--- config.mk ---
export PLATFORM = asap7
export DESIGN_NAME = tristate_bus_arbiter_flat
export DESIGN_NICKNAME = d
export VERILOG_FILES = /design/src/rtl/tristate_bus_arbiter_pkg.sv /design/src/rtl/tristate_bus_arbiter_if.sv /design/src/rtl/tristate_bus_arbiter_rr_priority_pick.sv /design/src/rtl/tristate_bus_arbiter.sv /design/src/flat_wrapper.sv
export SDC_FILE = /design/constraint.sdc
export NUM_CORES = 1
export LEC_CHECK = 0
export BUFFER_PORTS_ARGS = -buffer_cell BUFx2_ASAP7_75t_R
export CAP_MARGIN = 25
export CORE_UTILIZATION = 35
export CORNER = BC
export CTS_BUF_LIST = BUFx4_ASAP7_75t_R
export DETAILED_ROUTE_END_ITERATION = 6
export GPL_TIMING_DRIVEN = 0
export PLACE_DENSITY = 0.63
export RECOVER_POWER = 100
export SETUP_SLACK_MARGIN = 5.0
export SLEW_MARGIN = 20
export SYNTH_ARGS = -nofsm -noshare
export SYNTH_HDL_FRONTEND = slang
export SYNTH_SLANG_ARGS = --single-unit
--- constraint.sdc ---
# times in ps, capacitances in fF
create_clock -name clk_i -period 270 [get_ports clk_i]
set_input_delay 54 -clock clk_i [delete_from_list [all_inputs] [get_ports clk_i]]
set_output_delay 54 -clock clk_i [all_outputs]
set_load 1 [all_outputs]
--- src/rtl/tristate_bus_arbiter_pkg.sv ---
// Shared types and helpers for the tri-state bus arbiter.
package tristate_arb_pkg;

    typedef enum logic [1:0] {
        ARB_IDLE       = 2'd0,
        ARB_GRANT      = 2'd1,
        ARB_TURNAROUND = 2'd2
    } arb_state_e;

    // Index width that never collapses to zero bits.
    function automatic int idx_w(input int n);
        return (n > 1) ? $clog2(n) : 1;
    endfunction

endpackage

--- src/rtl/tristate_bus_arbiter_if.sv ---
// Requester/arbiter bundle: level requests in, one-hot pad enables and owner out.
interface tristate_bus_arbiter_if
    import tristate_arb_pkg::*;
#(
    parameter int NUM_REQ = 4
);
    logic [NUM_REQ-1:0]        req;
    logic [NUM_REQ-1:0]        drive_en;
    logic                      bus_idle;
    logic [idx_w(NUM_REQ)-1:0] owner_id;

    modport master (
        input  req,
        output drive_en,
        output bus_idle,
        output owner_id
    );

    modport slave (
        output req,
        input  drive_en,
        input  bus_idle,
        input  owner_id
    );
endinterface

--- src/rtl/tristate_bus_arbiter_rr_priority_pick.sv ---
// Round-robin pick: first set request at or after rr_ptr, wrapping to index 0.
module rr_priority_pick
    import tristate_arb_pkg::*;
#(
    parameter int NUM_REQ = 4,
    localparam int IW = idx_w(NUM_REQ)
) (
    input  logic [NUM_REQ-1:0] req_i,
    input  logic [IW-1:0]      rr_ptr_i,
    output logic               any_req_o,
    output logic [IW-1:0]      pick_idx_o
);

    logic [NUM_REQ-1:0] upper_mask;
    logic [NUM_REQ-1:0] upper_req;
    logic [NUM_REQ-1:0] search_req;

    // Requests at or above the pointer win; otherwise fall back to the wrapped set.
    always_comb begin
        upper_mask = ~((NUM_REQ'(1) << rr_ptr_i) - NUM_REQ'(1));
        upper_req  = req_i & upper_mask;
        search_req = (|upper_req) ? upper_req : req_i;
        any_req_o  = |req_i;
        pick_idx_o = '0;
        for (int i = NUM_REQ - 1; i >= 0; i--) begin
            if (search_req[i]) begin
                pick_idx_o = IW'(i);
            end
        end
    end

endmodule

--- src/rtl/tristate_bus_arbiter.sv ---
// Round-robin owner of a shared tri-state bus with a forced all-released gap
// between owners and an optional hold limit when others are waiting.
//
//   state      | meaning
//   -----------+-------------------------------------------------------------
//   IDLE       | bus released, nobody requesting; grant on first request
//   GRANT      | drive_en[owner] high; release on req drop or hold limit
//   TURNAROUND | bus released for TURNAROUND cycles, arbitrate on the last
module tristate_bus_arbiter
    import tristate_arb_pkg::*;
#(
    parameter int NUM_REQ    = 4,
    parameter int TURNAROUND = 1,
    parameter int MAX_HOLD   = 8
) (
    input  logic                   clk_i,
    input  logic                   rst_n_i,
    tristate_bus_arbiter_if.master bus
);

    localparam int IW = idx_w(NUM_REQ);
    localparam int HW = (MAX_HOLD > 0) ? $clog2(MAX_HOLD + 1) : 1;
    localparam int TW = $clog2(TURNAROUND + 1);

    localparam logic [1:0] ST_IDLE       = ARB_IDLE;
    localparam logic [1:0] ST_GRANT      = ARB_GRANT;
    localparam logic [1:0] ST_TURNAROUND = ARB_TURNAROUND;

    if (NUM_REQ < 2) begin : g_bad_num_req
        $error("tristate_bus_arbiter: NUM_REQ must be >= 2");
    end
    if (TURNAROUND < 1) begin : g_bad_turnaround
        $error("tristate_bus_arbiter: TURNAROUND must be >= 1");
    end

    logic [1:0]         state_q,    state_d;
    logic [NUM_REQ-1:0] drive_en_q, drive_en_d;
    logic               bus_idle_q, bus_idle_d;
    logic [IW-1:0]      owner_q,    owner_d;
    logic [IW-1:0]      rr_ptr_q,   rr_ptr_d;
    logic [HW-1:0]      hold_q,     hold_d;
    logic [TW-1:0]      ta_q,       ta_d;

    logic               any_req;
    logic [IW-1:0]      pick_idx;
    logic               others_req;
    logic               hold_hit;
    logic               owner_drop;

    rr_priority_pick #(
        .NUM_REQ (NUM_REQ)
    ) u_pick (
        .req_i      (bus.req),
        .rr_ptr_i   (rr_ptr_q),
        .any_req_o  (any_req),
        .pick_idx_o (pick_idx)
    );

    // drive_en_q is the owner's one-hot mask while in GRANT.
    assign others_req = |(bus.req & ~drive_en_q);
    assign hold_hit   = (MAX_HOLD != 0) && (hold_q == HW'(MAX_HOLD));
    assign owner_drop = !bus.req[owner_q];

    always_comb begin
        state_d    = state_q;
        drive_en_d = drive_en_q;
        bus_idle_d = bus_idle_q;
        owner_d    = owner_q;
        rr_ptr_d   = rr_ptr_q;
        hold_d     = hold_q;
        ta_d       = ta_q;

        case (state_q)
            ST_IDLE: begin
                if (any_req) begin
                    state_d    = ST_GRANT;
                    drive_en_d = NUM_REQ'(1) << pick_idx;
                    bus_idle_d = 1'b0;
                    owner_d    = pick_idx;
                    hold_d     = HW'(1);
                end
            end

            ST_GRANT: begin
                if (owner_drop || (hold_hit && others_req)) begin
                    state_d    = ST_TURNAROUND;
                    drive_en_d = '0;
                    bus_idle_d = 1'b1;
                    rr_ptr_d   = (owner_q == IW'(NUM_REQ - 1)) ? '0 : owner_q + IW'(1);
                    ta_d       = TW'(TURNAROUND);
                end else if ((MAX_HOLD != 0) && !hold_hit) begin
                    hold_d = hold_q + HW'(1);
                end
            end

            ST_TURNAROUND: begin
                ta_d = ta_q - TW'(1);
                if (ta_q == TW'(1)) begin
                    if (any_req) begin
                        state_d    = ST_GRANT;
                        drive_en_d = NUM_REQ'(1) << pick_idx;
                        bus_idle_d = 1'b0;
                        owner_d    = pick_idx;
                        hold_d     = HW'(1);
                    end else begin
                        state_d = ST_IDLE;
                    end
                end
            end

            default: begin
                state_d    = ST_IDLE;
                drive_en_d = '0;
                bus_idle_d = 1'b1;
            end
        endcase
    end

    always_ff @(posedge clk_i) begin
        if (!rst_n_i) begin
            state_q    <= ST_IDLE;
            drive_en_q <= '0;
            bus_idle_q <= 1'b1;
            owner_q    <= '0;
            rr_ptr_q   <= '0;
            hold_q     <= '0;
            ta_q       <= '0;
        end else begin
            state_q    <= state_d;
            drive_en_q <= drive_en_d;
            bus_idle_q <= bus_idle_d;
            owner_q    <= owner_d;
            rr_ptr_q   <= rr_ptr_d;
            hold_q     <= hold_d;
            ta_q       <= ta_d;
        end
    end

    assign bus.drive_en = drive_en_q;
    assign bus.bus_idle = bus_idle_q;
    assign bus.owner_id = owner_q;

    a_onehot: assert property (@(posedge clk_i) disable iff (!rst_n_i)
        $onehot0(drive_en_q));

    a_idle_match: assert property (@(posedge clk_i) disable iff (!rst_n_i)
        bus_idle_q == (drive_en_q == '0));

    a_no_handover: assert property (@(posedge clk_i) disable iff (!rst_n_i)
        (drive_en_q != '0) |=> ((drive_en_q == '0) || $stable(drive_en_q)));

    // Zero cycles seen since the bus was last driven; 0 means "was driving".
    int gap_run_q;

    always_ff @(posedge clk_i) begin
        if (!rst_n_i) begin
            gap_run_q <= TURNAROUND;
        end else if (drive_en_q == '0) begin
            gap_run_q <= (gap_run_q < TURNAROUND) ? gap_run_q + 1 : gap_run_q;
        end else begin
            a_gap: assert (gap_run_q == 0 || gap_run_q >= TURNAROUND);
            gap_run_q <= 0;
        end
    end

endmodule

--- src/flat_wrapper.sv ---
// flat-port wrapper written by rule: the top's interface ports become plain ports
module tristate_bus_arbiter_flat import tristate_arb_pkg::*;
#(
    parameter int NUM_REQ    = 4,
    parameter int TURNAROUND = 1,
    parameter int MAX_HOLD   = 8
)
  (clk_i, rst_n_i, bus_req, bus_drive_en, bus_bus_idle, bus_owner_id);
  tristate_bus_arbiter_if #(.NUM_REQ(NUM_REQ)) bus_i ();
  input  logic clk_i;
  input  logic rst_n_i;
  input wire logic [$bits(bus_i.req)-1:0] bus_req;
  output wire logic [$bits(bus_i.drive_en)-1:0] bus_drive_en;
  output wire logic [$bits(bus_i.bus_idle)-1:0] bus_bus_idle;
  output wire logic [$bits(bus_i.owner_id)-1:0] bus_owner_id;
  assign bus_i.req = bus_req;
  assign bus_drive_en = bus_i.drive_en;
  assign bus_bus_idle = bus_i.bus_idle;
  assign bus_owner_id = bus_i.owner_id;
  tristate_bus_arbiter #(.NUM_REQ(NUM_REQ), .TURNAROUND(TURNAROUND), .MAX_HOLD(MAX_HOLD)) u_core (.clk_i(clk_i), .rst_n_i(rst_n_i), .bus(bus_i));
endmodule
==> reports/qor.txt, run 1 <==
Cells after Synth: 119
Placeable Area: 39.9 um^2
Footprint of the multi-input gates: 8.33 um^2
Ys Warns: 1
Root buffer cell: BUFx4
Mean Syn Cell Area: 0.123 um^2
Residual DRC: 0
Fmax: 5340 MHz
Worst R2R Start: u_core.state_q[1]$_SDFFE_PN0P_
Pleak: 10.1 nW
R2r endpoint: u_core.hold_q[0]$_SDFFE_PN0P_
Num CTS Buffers: 3
Wire length on M3: 132 um
Largest stage delay, worst path: 53 ps
Leading area contributor after synthesis: DFFHQNx1
Final #Nets: 141
Layout cell share with drive strength beyond 1: 0.346
TritonCTS clock tree: done
Worst skew pair latency: 37 ps
WL final: 277 um
Crit. End Element: register
Worst Hold Depth: 4
Max-cap viol count: 0
Antenna fix cells: 0
Setup violators final: 0
RSZ-0062 raised after global routing: no
Crit Path Class: register to register
WP data arrival: 215 ps
Router iterations before antenna repair: 3
#FFs+latches synth: 16
Syn Nets: 125
Grt ovf: 0
Max FO, Critical Path: 7
Worst endpoint required time: 298 ps
Worst Hold End: u_core.hold_q[0]$_SDFFE_PN0P_
First-pass GRT wire length: 478 um
Hold Buf Count CTS: 0
Hold_sp: rst_n_i
Share of flip-flops with an asynchronous set or reset: 0
Final ANT Viol Nets: 0
Total number of vias: 1109
Synthesized area: 14.6 um^2
Synth unique cells: 34
Slowest-stage cell, CP: DFFHQNx1
Most common flop cell mapped by yosys: DFFHQNx1
Vias per inst: 6.20
Final hold vios: 0
Die extent in x: 8.45 um
Top cells by area, synth: DFFHQNx1 32%, OA21x2 5.6%, NAND2x1 5.4%
Largest net degree at the start of global routing: 11
Count of buffers from port buffering: 11
Clock tree buffer depth: 2
FP Rows: 23
Max H-tree Level: 1
FILL cells: 224
Area of the die: 71.5 um^2
Critical Path Start Type: register
Vias in the first global route: 1061
Gr usage total: 0.0539
M2 WL: 110 um
Max-slew headroom: 0.870
Seq/Total Area, Yosys: 0.320
Final core utilization: 0.424
Initial core utilization: 0.365
CP Cell Sequence: INVx1 > AO221x1 > OA21x2 > OR3x4 > OAI22x1
Hold/Removal Path Class: primary input to register
Clock sinks: 16
Wire length on M4: 29 um
Final TNS setup: 0 ps
Number of post-CTS setup repair buffers: 0
RePlAce Congestion: 0.516
Final Max Slew Viols: 0
Sequential Area: 4.67 um^2
Peak supply drop: 0.00418 V
Drt first-iter violations: 32
I/O Pins: 13
Pwr Density: 22700 mW/mm^2
Status: finished, final reports clean
Reg2reg setup slack: 83 ps
Worst-Margin Slew: 41.7 ps
Synth-to-Final Area Change: 16.1%
CTS resizes: 0
Clk slew on worst S/H paths: 14 ps
Period utilisation layout: 0.694
Wirelength per Cell: 1.55 um
Crit path time final: 187 ps
Die Height: 8.45 um
Final Skew: 1.75 ps
Synth top area share: 0.320
Cell depth of the worst flop-to-flop path: 5
Post-DP HPWL: 220 um
[layer usage]
metal,up-vias,share of wire,track usage
M6,0,0,0
M7,-,0,0
M2,593,0.40,0.117
M5,0,0.014,0.0145
M1,457,-,-
M4,5,0.10,0.0234
M3,54,0.48,0.107
[cell type report]
| class | count | area share |
|---|---|---|
| well taps | 46 | 0.0792 |
| flip-flops and latches | 16 | 0.276 |
| inverters | 20 | 0.0534 |
| clock buffers | 3 | 0.0181 |
| multi-input cells | 77 | 0.492 |
| repair buffers | 11 | 0.0474 |
| plain buffers | 6 | 0.0345 |
[kinds of logic (layout without fill, tap and decap cells)]
group	Yosys count	count (layout)	share of synthesized area
and+or+nand+nor	39	39	0.252
AOI/OAI and AO/OA	36	36	0.298
buffers and inverters	26	40	0.108
DFF	16	16	0.320
xor gates and xnor gates	2	2	0.0220
[worst max-delay path: cells and delay by family (launching register included)]
family | cells | cell delay (ps)
buf+inv | 1 | 22
simple gates | 1 | 34
compound gates | 3 | 68
flops | 1 | 53
[per-stage QoR]
step	instances	setup WS [ps]	area [um^2]	hold slack (ps)	power, mW
6_report	179	82.7	16.9	46.5	0.385
5_1_grt	179	76.3	16.9	46.6	0.400
4_1_cts	179	84.1	17.0	45.5	0.390
3_5_place_dp	176	70.1	16.7	46.8	0.338
3_3_place_gp	176	70.4	16.7	46.5	0.335
2_1_floorplan	119	86.2	14.6	46.3	0.310
[how the worst max path moves through the flow]
stage | from | slack (ps) | to | cells after the start
2_1_floorplan | bus_req[2] | 86 | u_core.bus.drive_en[0]$_SDFFE_PN0P_ | 6
3_3_place_gp | bus_req[1] | 70 | u_core.hold_q[2]$_SDFFE_PN0P_ | 6
3_5_place_dp | bus_req[1] | 70 | u_core.hold_q[2]$_SDFFE_PN0P_ | 6
4_1_cts | u_core.state_q[1]$_SDFFE_PN0P_ | 84 | u_core.hold_q[0]$_SDFFE_PN0P_ | 5
5_1_grt | u_core.state_q[1]$_SDFFE_PN0P_ | 76 | u_core.hold_q[0]$_SDFFE_PN0P_ | 5
6_report | u_core.state_q[1]$_SDFFE_PN0P_ | 83 | u_core.hold_q[0]$_SDFFE_PN0P_ | 5
[where the power goes]
part           internal, mW  switching, mW
clock                0.0267         0.0268
sequential            0.126         0.0211
combinational        0.0957         0.0887
[synthesized netlist by cell type (2+ instances only)]
| cell type | number |
|---|---|
| AND2x2 | 3 |
| AND3x1 | 6 |
| AND4x1 | 2 |
| AO21x1 | 2 |
| AO221x1 | 2 |
| AO221x2 | 3 |
| AO22x1 | 3 |
| AO32x1 | 6 |
| BUFx2 | 2 |
| BUFx6f | 2 |
| DFFHQNx1 | 16 |
| INVx1 | 17 |
| INVx2 | 2 |
| NAND2x1 | 9 |
| NOR2x1 | 6 |
| OA211x2 | 6 |
| OA21x2 | 8 |
| OAI21x1 | 2 |
| OAI22x1 | 2 |
| OR3x1 | 4 |
| OR4x1 | 3 |
[placed cells by master, fill, tap and decap left out]
master / synthesis / routed
BUFx4: 0 / 3
AO22x1: 3 / 3
NOR3x1: 1 / 1
AND3x1: 6 / 6
OR2x2: 1 / 1
XOR2x2: 1 / 1
AND3x2: 1 / 1
AO221x1: 2 / 3
INVx3: 1 / 1
AO221x2: 3 / 2
DFFHQNx1: 16 / 16
AO32x1: 6 / 6
OR4x1: 3 / 3
BUFx2: 2 / 15
OA211x2: 6 / 6
OR3x4: 1 / 1
OA21x2: 8 / 8
OAI22x1: 2 / 2
AOI21x1: 1 / 1
BUFx6f: 2 / 2
XNOR2x2: 1 / 1
AND5x1: 1 / 1
OAI21x1: 2 / 2
AND4x2: 1 / 1
OR3x1: 4 / 4
NAND2x1: 9 / 9
NOR2x1: 6 / 6
AND4x1: 2 / 2
AOI22x1: 1 / 1
AND2x2: 3 / 3
INVx1: 17 / 19
AO21x1: 2 / 2
[state kept, by name, summed over array words and instances, names as in the netlist]
name,count
u_core.bus.drive_en,4
u_core.rr_ptr_q,2
u_core.hold_q,4
u_core.state_q,2
u_core.bus.bus_idle,1
u_core.bus.owner_id,2
u_core.ta_q,1
No activity file was read; power rests on OpenSTA's default activity.
==> inputs of run 2 (changes only) <==
--- a/config.mk
+++ b/config.mk
@@ -5,6 +5,7 @@
 export SDC_FILE = /design/constraint.sdc
 export NUM_CORES = 1
 export LEC_CHECK = 0
+export ABC_AREA = 1
 export BUFFER_PORTS_ARGS = -buffer_cell BUFx2_ASAP7_75t_R
 export CAP_MARGIN = 25
 export CORE_UTILIZATION = 35
@@ -12,7 +13,7 @@
 export CTS_BUF_LIST = BUFx4_ASAP7_75t_R
 export DETAILED_ROUTE_END_ITERATION = 6
 export GPL_TIMING_DRIVEN = 0
-export PLACE_DENSITY = 0.63
+export PLACE_DENSITY = 0.65
 export RECOVER_POWER = 100
 export SETUP_SLACK_MARGIN = 5.0
 export SLEW_MARGIN = 20
==> constraint.sdc (replaced) <==
# times in ps, capacitances in fF
create_clock -name clk_i -period 170 [get_ports clk_i]
set_input_delay 34 -clock clk_i [delete_from_list [all_inputs] [get_ports clk_i]]
set_output_delay 34 -clock clk_i [all_outputs]
set_load 1 [all_outputs]
==> reports/qor.txt, run 2 <==
Status: finished, final reports clean
Initial core utilization: 0.368 (+0.00244)
Final Skew: 2.20 ps (+0.448 ps)
Router iterations before antenna repair: 2 (-1)
Final ANT Viol Nets: 0 (unchanged)
Mean Syn Cell Area: 0.119 um^2 (-2.8%)
Worst-Margin Slew: 49.3 ps (+7.65 ps)
Count of buffers from port buffering: 8 (-3)
Crit Path Class: register to register
Max H-tree Level: 1 (unchanged)
Most common cell after layout, fill and taps aside: INVx1
Clock tree buffer depth: 2 (unchanged)
Synth top area share: 0.248 (-0.0721)
Final Max Slew Viols: 0 (unchanged)
Top delay family on crit path: buffers and inverters
Final #Nets: 188 (+33%)
Synthesized area: 18.8 um^2 (+29%)
Fmax: 5900 MHz (+10%)
Hold WS: 6.61 ps (-39.9 ps)
Die extent in x: 9.33 um (+10%)
Seq/Total Area, Yosys: 0.248 (-0.0721)
Most frequent cells in the layout: 20 x INVx1, 19 x OAI21x1, 19 x AOI21x1
Synth-to-Final Area Change: 20.2%
Crit path time final: 170 ps (-17.8 ps)
Most frequent cell after synthesis: INVx1
Clk slew on worst S/H paths: 15 ps (about the same)
Clock sinks: 16 (unchanged)
Root buffer cell: BUFx4
Max-slew headroom: 0.846 (-0.0239)
Vias per inst: 5.73 (-7.5%)
Pwr Density: 26700 mW/mm^2 (+17%)
Layout cell share with drive strength beyond 1: 0.348 (+0.00220)
Gr usage total: 0.0483 (-0.00563)
RePlAce Congestion: 0.532 (+3.0%)
Grt ovf: 0 (unchanged)
Pleak: 14.2 nW (+40%)
Largest stage delay, worst path: 39 ps (-14 ps)
Max-cap viol count: 0 (unchanged)
Share of flip-flops with an asynchronous set or reset: 0 (unchanged)
Area of the die: 87.1 um^2 (+22%)
Hold/Removal Path Class: primary input to register
Final hold vios: 0 (unchanged)
Max FO, Critical Path: 7 (unchanged)
Final TNS setup: 0 ps (unchanged)
Post-synth top cells: 22 x INVx1, 19 x AOI21x1, 19 x OAI21x1
Residual DRC: 0 (unchanged)
RSZ-0062 raised after global routing: yes
Worst endpoint required time: 200 ps (-97 ps)
Crit. End Element: register
Syn Nets: 164 (+31%)
Vias in the first global route: 1281 (+21%)
WP data arrival: 200 ps (-15 ps)
Num CTS Buffers: 3 (unchanged)
Setup violators final: 0 (unchanged)
Slowest-stage cell, CP: DFFHQNx1
Largest net degree at the start of global routing: 11 (unchanged)
Synth unique cells: 24 (-29%)
I/O Pins: 13 (unchanged)
Ys Warns: 1 (unchanged)
Total power: 0.603 mW (+57%)
Die Height: 9.33 um (+10%)
TritonCTS clock tree: done
Total number of vias: 1336 (+20%)
Top cells by area, synth: DFFHQNx1 25%, AOI21x1 12%, OAI21x1 12%
Antenna fix cells: 0 (unchanged)
Buffers & Inverters on Critical Path: 3 (+2)
Post-Layout Inst Area: 22.6 um^2 (+34%)
Leading area contributor after synthesis: DFFHQNx1
WL final: 330 um (+19%)
Worst skew pair latency: 38 ps (about the same)
Placed cell area: 21.0 um^2 (+26%)
First-pass GRT wire length: 555 um (+16%)
Placeable Area: 51.2 um^2 (+28%)
CP Cell Sequence: BUFx12 > NAND2x2 > INVx2 > OAI21x1 > NAND2x1 > NAND2x1 > AOI21x1 > BUFx3 > NOR2x1
Placed Cells: 218 (+24%)
Most frequent CP cell: NAND2x1
#FFs+latches synth: 16 (unchanged)
Hold Buf Count CTS: 0 (unchanged)
Drt first-iter violations: 4 (-88%)
Cells after Synth: 158 (+33%)
Most common flop cell mapped by yosys: DFFHQNx1
FP Rows: 26 (+13%)
Period utilisation layout: 0.997 (+0.303)
Cell Count, Final, Fillers Out: 233 (+30%)
Peak supply drop: 0.00575 V (+38%)
Critical Path Start Type: register
Post-DP HPWL: 267 um (+21%)
Wirelength per Cell: 1.42 um (-8.5%)
## run 2: final timing paths
kind / from / to / slack [ps] / cells after the start
worst min register to register: u_core.bus.bus_idle$_SDFFE_PN1P_ / u_core.bus.bus_idle$_SDFFE_PN1P_ / 48 / 3
worst max register to register: u_core.bus.owner_id[0]$_SDFFE_PN0P_ / u_core.state_q[1]$_SDFFE_PN0P_ / 0.5 / 9
worst min-delay path: rst_n_i / u_core.bus.bus_idle$_SDFFE_PN1P_ / 7 / 2
worst max-delay path: u_core.bus.owner_id[0]$_SDFFE_PN0P_ / u_core.state_q[1]$_SDFFE_PN0P_ / 0.5 / 9
## run 2: what timing repair did
| item | in CTS | in global routing |
|---|---|---|
| gates resized for setup | 1 | 3 |
| endpoints found under the setup margin | 12 | 14 |
| pin swaps | 15 | 7 |
| gates cloned | 0 | 0 |
| setup buffers | 8 | 3 |
## run 2: through the flow
stage	util	worst slack, ps
2_1_floorplan	-	-0.567
3_3_place_gp	0.410	-10.3
3_5_place_dp	0.410	-11.6
4_1_cts	0.432	-0.318
5_1_grt	0.442	-6.50
6_report	0.442	0.476
## run 2: layout make-up
cell class              instances  area [um^2]
multi-input cells             106         11.8
inverters                      28         1.46
plain buffers                   8         1.12
flip-flops and latches         16         4.68
fillers                       264         28.5
clock buffers                   3        0.306
repair buffers                 19         1.66
clock inverters                 1       0.0583
well taps                      52         1.52
## run 2: logic make-up (layout without fill, tap and decap cells)
logic type / Yosys count / count (layout) / share of synthesized area
flops: 16 / 16 / 0.248
compound gates: 50 / 50 / 0.304
simple gates: 54 / 54 / 0.295
buf+inv: 36 / 59 / 0.136
xor+xnor: 2 / 2 / 0.0170
## run 2: where the power goes
group	internal (mW)	total, mW	switching [mW]
Combinational	0.131	0.313	0.182
Clock	0.0443	0.0948	0.0505
Sequential	0.177	0.196	0.0183
Total	0.353	0.603	0.250
## run 2: per-layer routing
metal,wire length [um],up-vias,track usage
M7,0,-,0
M6,0,0,0
M5,5,0,0.00734
M4,22,6,0.0173
M3,170,63,0.102
M2,132,718,0.105
M1,-,549,-
==> inputs of run 3 (changes only) <==
--- a/config.mk
+++ b/config.mk
@@ -8,12 +8,15 @@
 export ABC_AREA = 1
 export BUFFER_PORTS_ARGS = -buffer_cell BUFx2_ASAP7_75t_R
 export CAP_MARGIN = 25
+export CELL_PAD_IN_SITES_DETAIL_PLACEMENT = 1
+export CELL_PAD_IN_SITES_GLOBAL_PLACEMENT = 2
 export CORE_UTILIZATION = 35
 export CORNER = BC
 export CTS_BUF_LIST = BUFx4_ASAP7_75t_R
 export DETAILED_ROUTE_END_ITERATION = 6
+export GPL_ROUTABILITY_DRIVEN = 0
 export GPL_TIMING_DRIVEN = 0
-export PLACE_DENSITY = 0.65
+export PLACE_DENSITY = 0.87
 export RECOVER_POWER = 100
 export SETUP_SLACK_MARGIN = 5.0
 export SLEW_MARGIN = 20
==> reports/qor.txt, run 3 (synthesized netlist as in run 2, its figures left out) <==
Gr usage total: 0.0534 (+0.00511)
Final hold vios: 0 (unchanged)
Critical Path Start Type: register
Max-cap viol count: 0 (unchanged)
Placeable Area: 51.2 um^2 (unchanged)
Crit Path Class: register to register
Vias per inst: 5.61 (-2.1%)
Final core utilization: 0.451 (+0.00855)
Final WS setup: 0.392 ps (-0.0846 ps)
Synth-to-Final Area Change: 22.5%
Largest net degree at the start of global routing: 11 (unchanged)
Worst endpoint required time: 197 ps (-3 ps)
Die Height: 9.33 um (unchanged)
Final Max Slew Viols: 0 (unchanged)
Status: finished, final reports clean
Area of the die: 87.1 um^2 (unchanged)
Period utilisation layout: 0.998 (about the same)
Initial core utilization: 0.368 (unchanged)
Antenna fix cells: 0 (unchanged)
Clock tree buffer depth: 2 (unchanged)
Post-DP HPWL: 300 um (+13%)
TritonCTS clock tree: done
Crit. End Element: register
Highest routed layer: M5
Layout cell share with drive strength beyond 1: 0.379 (+0.0311)
Setup violators final: 0 (unchanged)
Max H-tree Level: 1 (unchanged)
Num CTS Buffers: 3 (unchanged)
Crit path time final: 170 ps (+0.0846 ps)
Pwr Density: 26700 mW/mm^2 (+0.27%)
Wirelength per Cell: 1.54 um (+8.9%)
Wire length on M4: 11 um (-50%)
Max FO, Critical Path: 8 (+1)
FP Rows: 26 (unchanged)
Residual DRC: 0 (unchanged)
Root buffer cell: BUFx4
Final Skew: 2.00 ps (-0.201 ps)
Count of buffers from port buffering: 8 (unchanged)
WP data arrival: 197 ps (-3 ps)
Final ANT Viol Nets: 0 (unchanged)
Clock sinks: 16 (unchanged)
Most frequent CP cell: NAND2x1
Cell Count, Final, Fillers Out: 234 (+0.43%)
Clk slew on worst S/H paths: 15 ps (about the same)
Hold/Removal Path Class: primary input to register
M2 WL: 138 um (+4.5%)
CP Cell Sequence: BUFx12 > OA21x2 > NAND2x1 > NAND2x1 > NAND2x1 > AOI21x1 > NAND3x1 > AOI21x1
Largest stage delay, worst path: 40 ps (about the same)
Grt ovf: 0 (unchanged)
Pre-CTS WS: -13.1 ps (-1.52 ps)
RSZ-0062 raised after global routing: yes
Worst skew pair latency: 38 ps (about the same)
Drt first-iter violations: 39 (+35)
Fmax: 5900 MHz (about the same)
WL final: 361 um (+9.4%)
Wire length on M3: 202 um (+19%)
FILL cells: 347 (+31%)
Most frequent cells in the layout: 19 x INVx1, 19 x OAI21x1, 19 x AOI21x1
Placed Cells: 218 (unchanged)
Pleak: 14.7 nW (+3.8%)
I/O Pins: 13 (unchanged)
Router iterations before antenna repair: 2 (unchanged)
Max-slew headroom: 0.842 (-0.00403)
Vias in the first global route: 1309 (+2.2%)
Slowest-stage cell, CP: DFFHQNx1
Peak supply drop: 0.00484 V (-16%)
First-pass GRT wire length: 599 um (+7.9%)
Die extent in x: 9.33 um (unchanged)
Final #Nets: 189 (+0.53%)
Hold Buf Count CTS: 0 (unchanged)
Total number of vias: 1313 (-1.7%)
Worst-Margin Slew: 50.6 ps (+1.29 ps)
## run 3: changes by cell type in the layout (fill, tap and decap cells not counted)
cell,before,now
INVx1,20,19
NAND2x1,15,14
NAND3x2,0,1
BUFx3,9,10
NAND3x1,7,6
BUFx4f,2,1
NAND2x2,6,7
NOR2x1,14,12
NOR2x2,3,5
BUFx6f,6,7
INVx2,6,7
## run 3: critical path, delay by kind of cell, from the launching register on
family	cells	cell delay [ps]
compound gates	3	52
simple gates	4	43
buf+inv	1	22
flops	1	40
## run 3: final cells by class
type	instances	area [um^2]	area share
sequential	16	4.68	0.203
timing repair buffer	20	1.75	0.0759
clock buffer	3	0.306	0.0133
multi-input combinational	106	12.1	0.526
clock inverter	1	0.0583	0.00253
buffer	8	1.15	0.0499
inverter	28	1.47	0.0638
tap	52	1.52	0.0657
## run 3: final timing paths
kind	endpoint	slack, ps	depth (start not counted)	start
hold / removal	u_core.bus.bus_idle$_SDFFE_PN1P_	6	2	rst_n_i
setup / recovery	u_core.hold_q[2]$_SDFFE_PN0P_	0.4	8	u_core.bus.owner_id[0]$_SDFFE_PN0P_
setup reg to reg	u_core.hold_q[2]$_SDFFE_PN0P_	0.4	8	u_core.bus.owner_id[0]$_SDFFE_PN0P_
hold reg to reg	u_core.bus.bus_idle$_SDFFE_PN1P_	48	3	u_core.bus.bus_idle$_SDFFE_PN1P_
## run 3: power breakdown
part           leakage (nW)  internal (mW)  switching, mW  total, mW
clock network         0.261         0.0443         0.0487     0.0930
registers              2.62          0.177         0.0175      0.195
logic                  11.8          0.136          0.193      0.329
total                  14.7          0.357          0.259      0.617
## run 3: stage by stage
stage	hold WS, ps	area (um^2)	TNS [ps]	power (mW)
after floorplan	28.6	18.9	-0.567	0.445
final	6.38	23.1	0	0.617
after detailed placement	46.8	21.0	-95.0	0.481
after global routing	6.94	23.1	-42.4	0.637
after global placement	46.7	21.0	-65.5	0.475
after CTS	6.68	22.2	-0.141	0.600
## run 3: per-layer routing
layer	GRT usage	vias up
M2	0.103	722
M7	0	-
M4	0.0108	12
M6	0	0
M1	-	550
M5	0.0147	0
M3	0.127	29
## run 3: what timing repair did
| item | CTS | global route |
|---|---|---|
| resized for setup | 4 | 6 |
| endpoints found under the setup margin | 11 | 14 |
| endpoints found under the hold margin | 0 | 0 |
| pin swaps | 18 | 7 |
| setup buffers | 7 | 5 |
